File: src/rtl/reaction_time_display_mux.sv
// Reaction-time display stage: clamps to 9999, converts to BCD by sequential double dabble,
// and scans four active-low 7-segment digits. Optional macro: LEADING_ZERO_BLANK_EN.
module reaction_time_display_mux #(
    parameter int unsigned REFRESH_DIV = 50000
) (
    input  logic        clk,
    input  logic        reset,
    input  logic [13:0] value,
    input  logic        load,
    output logic        busy,
    output logic [6:0]  seg,
    output logic [3:0]  an
);
    localparam int unsigned BIN_W = 14;
    localparam int unsigned BCD_W = 16;
    localparam int unsigned CNT_W = (REFRESH_DIV > 1) ? $clog2(REFRESH_DIV) : 1;
    localparam logic [BIN_W-1:0] MAX_VAL   = BIN_W'(9999);
    localparam logic [3:0]       LAST_STEP = 4'(BIN_W - 1);
    localparam logic [CNT_W-1:0] CNT_LAST  = CNT_W'(REFRESH_DIV - 1);
    localparam logic [6:0]       SEG_BLANK = 7'b1111111;

    typedef enum logic {IDLE, SHIFT} state_e;

    state_e           state_q;
    logic [BIN_W-1:0] bin_q;
    logic [BCD_W-1:0] bcd_q;
    logic [3:0]       step_q;
    logic             busy_q;
    logic [BCD_W-1:0] disp_q;
    logic [CNT_W-1:0] cnt_q;
    logic [1:0]       digit_q;
    logic [6:0]       seg_q;
    logic [3:0]       an_q;

    logic [BIN_W-1:0] value_clamped;
    logic [BCD_W-1:0] bcd_adj;
    logic [BCD_W-1:0] bcd_d;
    logic [BIN_W-1:0] bin_d;
    logic [3:0]       nibble;
    logic             blank;

    assign value_clamped = (value > MAX_VAL) ? MAX_VAL : value;

    // One double-dabble step: add 3 to nibbles >= 5, then shift {bcd, bin} left.
    always_comb begin
        bcd_adj = bcd_q;
        for (int i = 0; i < 4; i++) begin
            if (bcd_q[4*i +: 4] >= 4'd5) begin
                bcd_adj[4*i +: 4] = bcd_q[4*i +: 4] + 4'd3;
            end
        end
        bcd_d = {bcd_adj[BCD_W-2:0], bin_q[BIN_W-1]};
        bin_d = {bin_q[BIN_W-2:0], 1'b0};
    end

    always_comb begin
        nibble = 4'd0;
        blank  = 1'b0;
        case (digit_q)
            2'd0: nibble = disp_q[3:0];
            2'd1: nibble = disp_q[7:4];
            2'd2: nibble = disp_q[11:8];
            2'd3: nibble = disp_q[15:12];
            default: nibble = 4'd0;
        endcase
`ifdef LEADING_ZERO_BLANK_EN
        // A digit is blank when it and every higher digit are zero; units always shown.
        case (digit_q)
            2'd1: blank = (disp_q[15:4] == 12'd0);
            2'd2: blank = (disp_q[15:8] == 8'd0);
            2'd3: blank = (disp_q[15:12] == 4'd0);
            default: blank = 1'b0;
        endcase
`else
        blank = 1'b0;
`endif
    end

    function automatic logic [6:0] decode(input logic [3:0] d);
        case (d)
            4'd0: decode = 7'b1000000;
            4'd1: decode = 7'b1111001;
            4'd2: decode = 7'b0100100;
            4'd3: decode = 7'b0110000;
            4'd4: decode = 7'b0011001;
            4'd5: decode = 7'b0010010;
            4'd6: decode = 7'b0000010;
            4'd7: decode = 7'b1111000;
            4'd8: decode = 7'b0000000;
            4'd9: decode = 7'b0010000;
            default: decode = SEG_BLANK;
        endcase
    endfunction

    // Conversion FSM, refresh scan and registered display outputs.
    always_ff @(posedge clk) begin
        if (reset) begin
            state_q <= IDLE;
            bin_q   <= '0;
            bcd_q   <= '0;
            step_q  <= 4'd0;
            busy_q  <= 1'b0;
            disp_q  <= '0;
            cnt_q   <= '0;
            digit_q <= 2'd0;
            seg_q   <= 7'b1000000;
            an_q    <= 4'b1110;
        end else begin
            case (state_q)
                IDLE: begin
                    if (load) begin
                        bin_q   <= value_clamped;
                        bcd_q   <= '0;
                        step_q  <= 4'd0;
                        busy_q  <= 1'b1;
                        state_q <= SHIFT;
                    end
                end
                SHIFT: begin
                    bin_q  <= bin_d;
                    bcd_q  <= bcd_d;
                    step_q <= step_q + 4'd1;
                    if (step_q == LAST_STEP) begin
                        disp_q  <= bcd_d;
                        busy_q  <= 1'b0;
                        state_q <= IDLE;
                    end
                end
                default: state_q <= IDLE;
            endcase

            if (cnt_q == CNT_LAST) begin
                cnt_q   <= '0;
                digit_q <= digit_q + 2'd1;
            end else begin
                cnt_q <= cnt_q + CNT_W'(1);
            end

            if (blank) begin
                seg_q <= SEG_BLANK;
                an_q  <= 4'b1111;
            end else begin
                seg_q <= decode(nibble);
                an_q  <= ~(4'b0001 << digit_q);
            end
        end
    end

    assign busy = busy_q;
    assign seg  = seg_q;
    assign an   = an_q;

endmodule

File: config.mk
export PLATFORM = ihp-sg13g2
export DESIGN_NAME = reaction_time_display_mux
export DESIGN_NICKNAME = d
export VERILOG_FILES = /design/src/rtl/reaction_time_display_mux.sv
export SDC_FILE = /design/constraint.sdc
export NUM_CORES = 1
export LEC_CHECK = 0
export BUFFER_PORTS_ARGS = -buffer_cell sg13g2_buf_4
export CELL_PAD_IN_SITES_DETAIL_PLACEMENT = 1
export CELL_PAD_IN_SITES_GLOBAL_PLACEMENT = 2
export CORE_ASPECT_RATIO = 0.6
export CORE_MARGIN = 30
export CORE_UTILIZATION = 44
export CTS_CLUSTER_DIAMETER = 30
export DETAILED_ROUTE_END_ITERATION = 10
export PLACE_DENSITY = 0.89
export SETUP_SLACK_MARGIN = 0.3
export SLEW_MARGIN = 20
export SYNTH_ARGS = -nofsm -noshare
export SYNTH_HDL_FRONTEND = slang
export SYNTH_SLANG_ARGS = --single-unit
export TNS_END_PERCENT = 50
File: constraint.sdc
create_clock -name clk -period 1.99 [get_ports clk]
set_input_delay 0.2985 -clock clk [delete_from_list [all_inputs] [get_ports clk]]
set_output_delay 0.2985 -clock clk [all_outputs]
set_load 0.02 [all_outputs]
==> out/results.tsv <==
stage	metric	value	unit
sta	number of max-slew violations in the final report	0	
power_and_ir_drop	cell area power density	447	nW/um2
power_and_ir_drop	final total power	4.16	mW
power_and_ir_drop	clock network power share	0.429	
power_and_ir_drop	reported net switching power	660	uW
flow_run	total of max-cap violations	0	
route	Routed WL	14.3	mm
sta	normalized max-slew margin	0.901	
placed_design	Routability Congestion	0.457	
power_and_ir_drop	maximum VDD drop	14.6	mV
finish	Syn-to-layout area delta	25.0	%
grt	GRT Overall Usage	0.0536	
setup_path	CP Class	reg2reg	
setup_path	Setup crit end	cnt_q[6]	
power_and_ir_drop	cell internal pwr	3.50	mW
finish	Final Net Count	597	
yosys	summed instance area of the synthesized netlist	7430	um2
grt	Metal3 global-route usage	0.0883	
power_and_ir_drop	leakage dissipation	439	nW
placed_design	placed wire-length estimate	11.0	mm
floorplanning	Top-Level Pins	29	
power_and_ir_drop	switching share of power	0.159	
sta	setup repair after global routing missed its margin	false	
setup_path	kind of end point of the critical path	flop	
power_and_ir_drop	Reg power frac	0.539	
clock_network	htree depth	4	
clock_network	worst-case clock buffer depth	2	
finish	highest-count cells in the layout ignoring fill and taps	sg13g2_dfrbpq_1 (81), sg13g2_tiehi (81), sg13g2_nor2_1 (61)	
grt	global-route wire length before repair	22.6	mm
setup_path	CP Launch Type	flop	
yosys	Yosys warning total	1	
route	post-detailed-route count of antenna-violating nets	0	
route	Avg Vias per Cell	5.58	
sta	worst setup skew after layout	9.34	ps
grt	number of antenna violations at the first check in global routing	0	
yosys	distinct cell type count after synthesis	32	
status	violations in the final reports	fanout limit	
yosys	gate count of the mapped netlist	441	
sta	worst hold slack after final layout	163	ps
floorplanning	site row count	26	
sta	final number of hold-violating endpoints	0	
grt	remaining global-route overflow	0	
sta	actual transition at the worst max-transition pin	248	ps
clock_network	clock transition at the register clock pins on the worst setup and hold paths after CTS	30	ps
setup_path	destination of the worst register-to-register timing path	cnt_q[6]	
clock_network	clock latency reported for the late side of the worst-skew pair	300	ps
clock_network	CTS root buf	sg13g2_buf_8	
clock_network	number of CTS-inserted buffers	17	
setup_path	startpoint of the most critical register-to-register path	cnt_q[0]	
route	drt drc	0	
clock_network	hold_buf cts	0	
floorplanning	total core area	16500	um2
setup_path	worst reg-to-reg setup slack	560	ps
grt	Metal2 Usage GRT	0.130	
clock_network	CTS tree	built	
floorplanning	die span in y	161	um
yosys	most instantiated flip-flop cell in the synthesis netlist	sg13g2_dfrbpq_1	
status	status	finished with violations	
setup_path	Data required, critical path	2170	ps
yosys	top cell type's share of synthesized area	0.534	
yosys	FF+latch count, synth	81	
sta	post-layout minimum cycle time	1430	ps
setup_path	Register-to-Register Path Depth	7	
finish	number of inserted diodes	0	
route	vias post-DR	3308	
setup_path	worst setup path start	cnt_q[0]	
finish	share of layout cells above drive strength 1	0.0995	
yosys	Synth area leaders	sg13g2_dfrbpq_1 (53%), sg13g2_nor2_1 (6.0%), sg13g2_a21oi_1 (5.1%)	
worst_hold_path	worst hold path type	in2reg	
placed_design	number of buffer cells added on primary ports	28	
grt	busiest layer in global routing	Metal2	
sta	setup TNS	0	ps
grt	pin count of the biggest net entering global routing	17	
clock_network	clock sink total	81	
floorplanning	number of well taps	0	
route	drt first pass iters	4	
yosys	Mapped Avg Cell Area	16.9	um2
sta	fmax	0.699	GHz
floorplanning	horizontal die dimension	228	um
yosys	post-synthesis cell type with the largest combined area	sg13g2_dfrbpq_1	
floorplanning	starting density of the core	0.452	
worst_hold_path	depth of the worst hold-timing path	2	
floorplanning	die area	36600	um2
sta	Setup-failing EPs final	0	
power_and_ir_drop	Comb pwr share	0.033	
grt	vias in the first global route	3595	
grt	global-route track usage on Metal4	0	
setup_path	Worst Path Max Fanout	8	
route	DRT iter0 DRCs	204	
sta	pins over their fanout limit	1	
yosys	share of the yosys chip area belonging to registers	0.534	
sta	post-route clock period utilization	0.719	
route	mean routed wirelength per cell	24.1	um
setup_path	data arrival time of the critical path	1610	ps
-- Yosys cell counts (all sizes together), types with 6 or more instances --
cell,instances
buf,25
xor2,10
nand4,7
dfrbpq,81
nor2b,18
nor2,71
o21ai,28
inv,13
xnor2,11
a21oi,42
a22oi,11
nor3,23
a221oi,6
nand2,43
nand3,17
-- how the worst min path moves through the flow --
stage | start | to | slack, ps
5_1_grt | reset | disp_q[5] | 150
3_5_place_dp | bin_q[8] | bin_q[9] | 290
2_1_floorplan | bin_q[8] | bin_q[9] | 270
3_3_place_gp | bin_q[8] | bin_q[9] | 280
4_1_cts | reset | disp_q[1] | 160
6_report | reset | disp_q[0] | 160
-- kinds of logic (layout without fill, tap and decap cells) --
family	count (synthesis)	after routing	share of synthesized area
simple gates	202	202	0.234
flops	81	81	0.534
mux	8	8	0.0303
xor+xnor	21	21	0.0410
other cells	1	81	0.000976
buf+inv	38	110	0.0415
compound gates	90	90	0.118
-- per-layer routing --
metal,vias to the layer above,share of wire,wire [um]
Metal1,1794,-,-
Metal2,1487,0.55,7830
Metal3,27,0.45,6370
Metal4,0,0.0063,90
Metal5,-,0,0
-- state kept, by name (all words and copies together), names as in the netlist --
signal   cells
bcd_q       16
bin_q       14
an           4
digit_q      2
cnt_q       16
seg          7
disp_q      16
busy         1
state_q      1
step_q       4
-- critical path, stage by stage, from the launching register on --
cell and delay (ps):
sg13g2_dfrbpq_1 240, sg13g2_nand4_1 150, sg13g2_buf_4 120, sg13g2_nor4_2 140, sg13g2_and3_1 170, sg13g2_or2_1 230, sg13g2_buf_2 200, sg13g2_nor2_1 60
-- metrics by stage --
stage                     worst slack (ps)  utilization  std cells  area [um2]
after global placement                 454        0.512        558        8430
after detailed placement               346        0.512        558        8430
final                                  560        0.564        593        9290
after CTS                              337        0.563        590        9260
after floorplan                        766            -        521        8010
after global routing                   430        0.564        593        9290
-- what timing repair did --
item	in CTS	in global routing
setup endpoints to repair	0	8
resized for setup	0	0
setup buffers	0	3
-- power groups by stage --
stage                     clock network, mW  registers (mW)  logic, mW
final                                  1.78            2.24      0.135
after global routing                   1.88            2.24      0.154
after CTS                              1.82            2.24      0.133
after detailed placement                  0            2.26      0.132
after global placement                    0            2.26      0.129
after floorplan                           0            2.25     0.0872
-- layout make-up --
type                            instances  area (um2)
Inverter                               13        70.8
Sequential cell                        81        3970
Fill cell                            1095        7170
Timing Repair Buffer                   65         684
Clock inverter                         15        81.6
Clock buffer                           17         749
Tie cell                               81         588
Multi-Input combinational cell        321        3150
(Power assumes the default switching activity.)
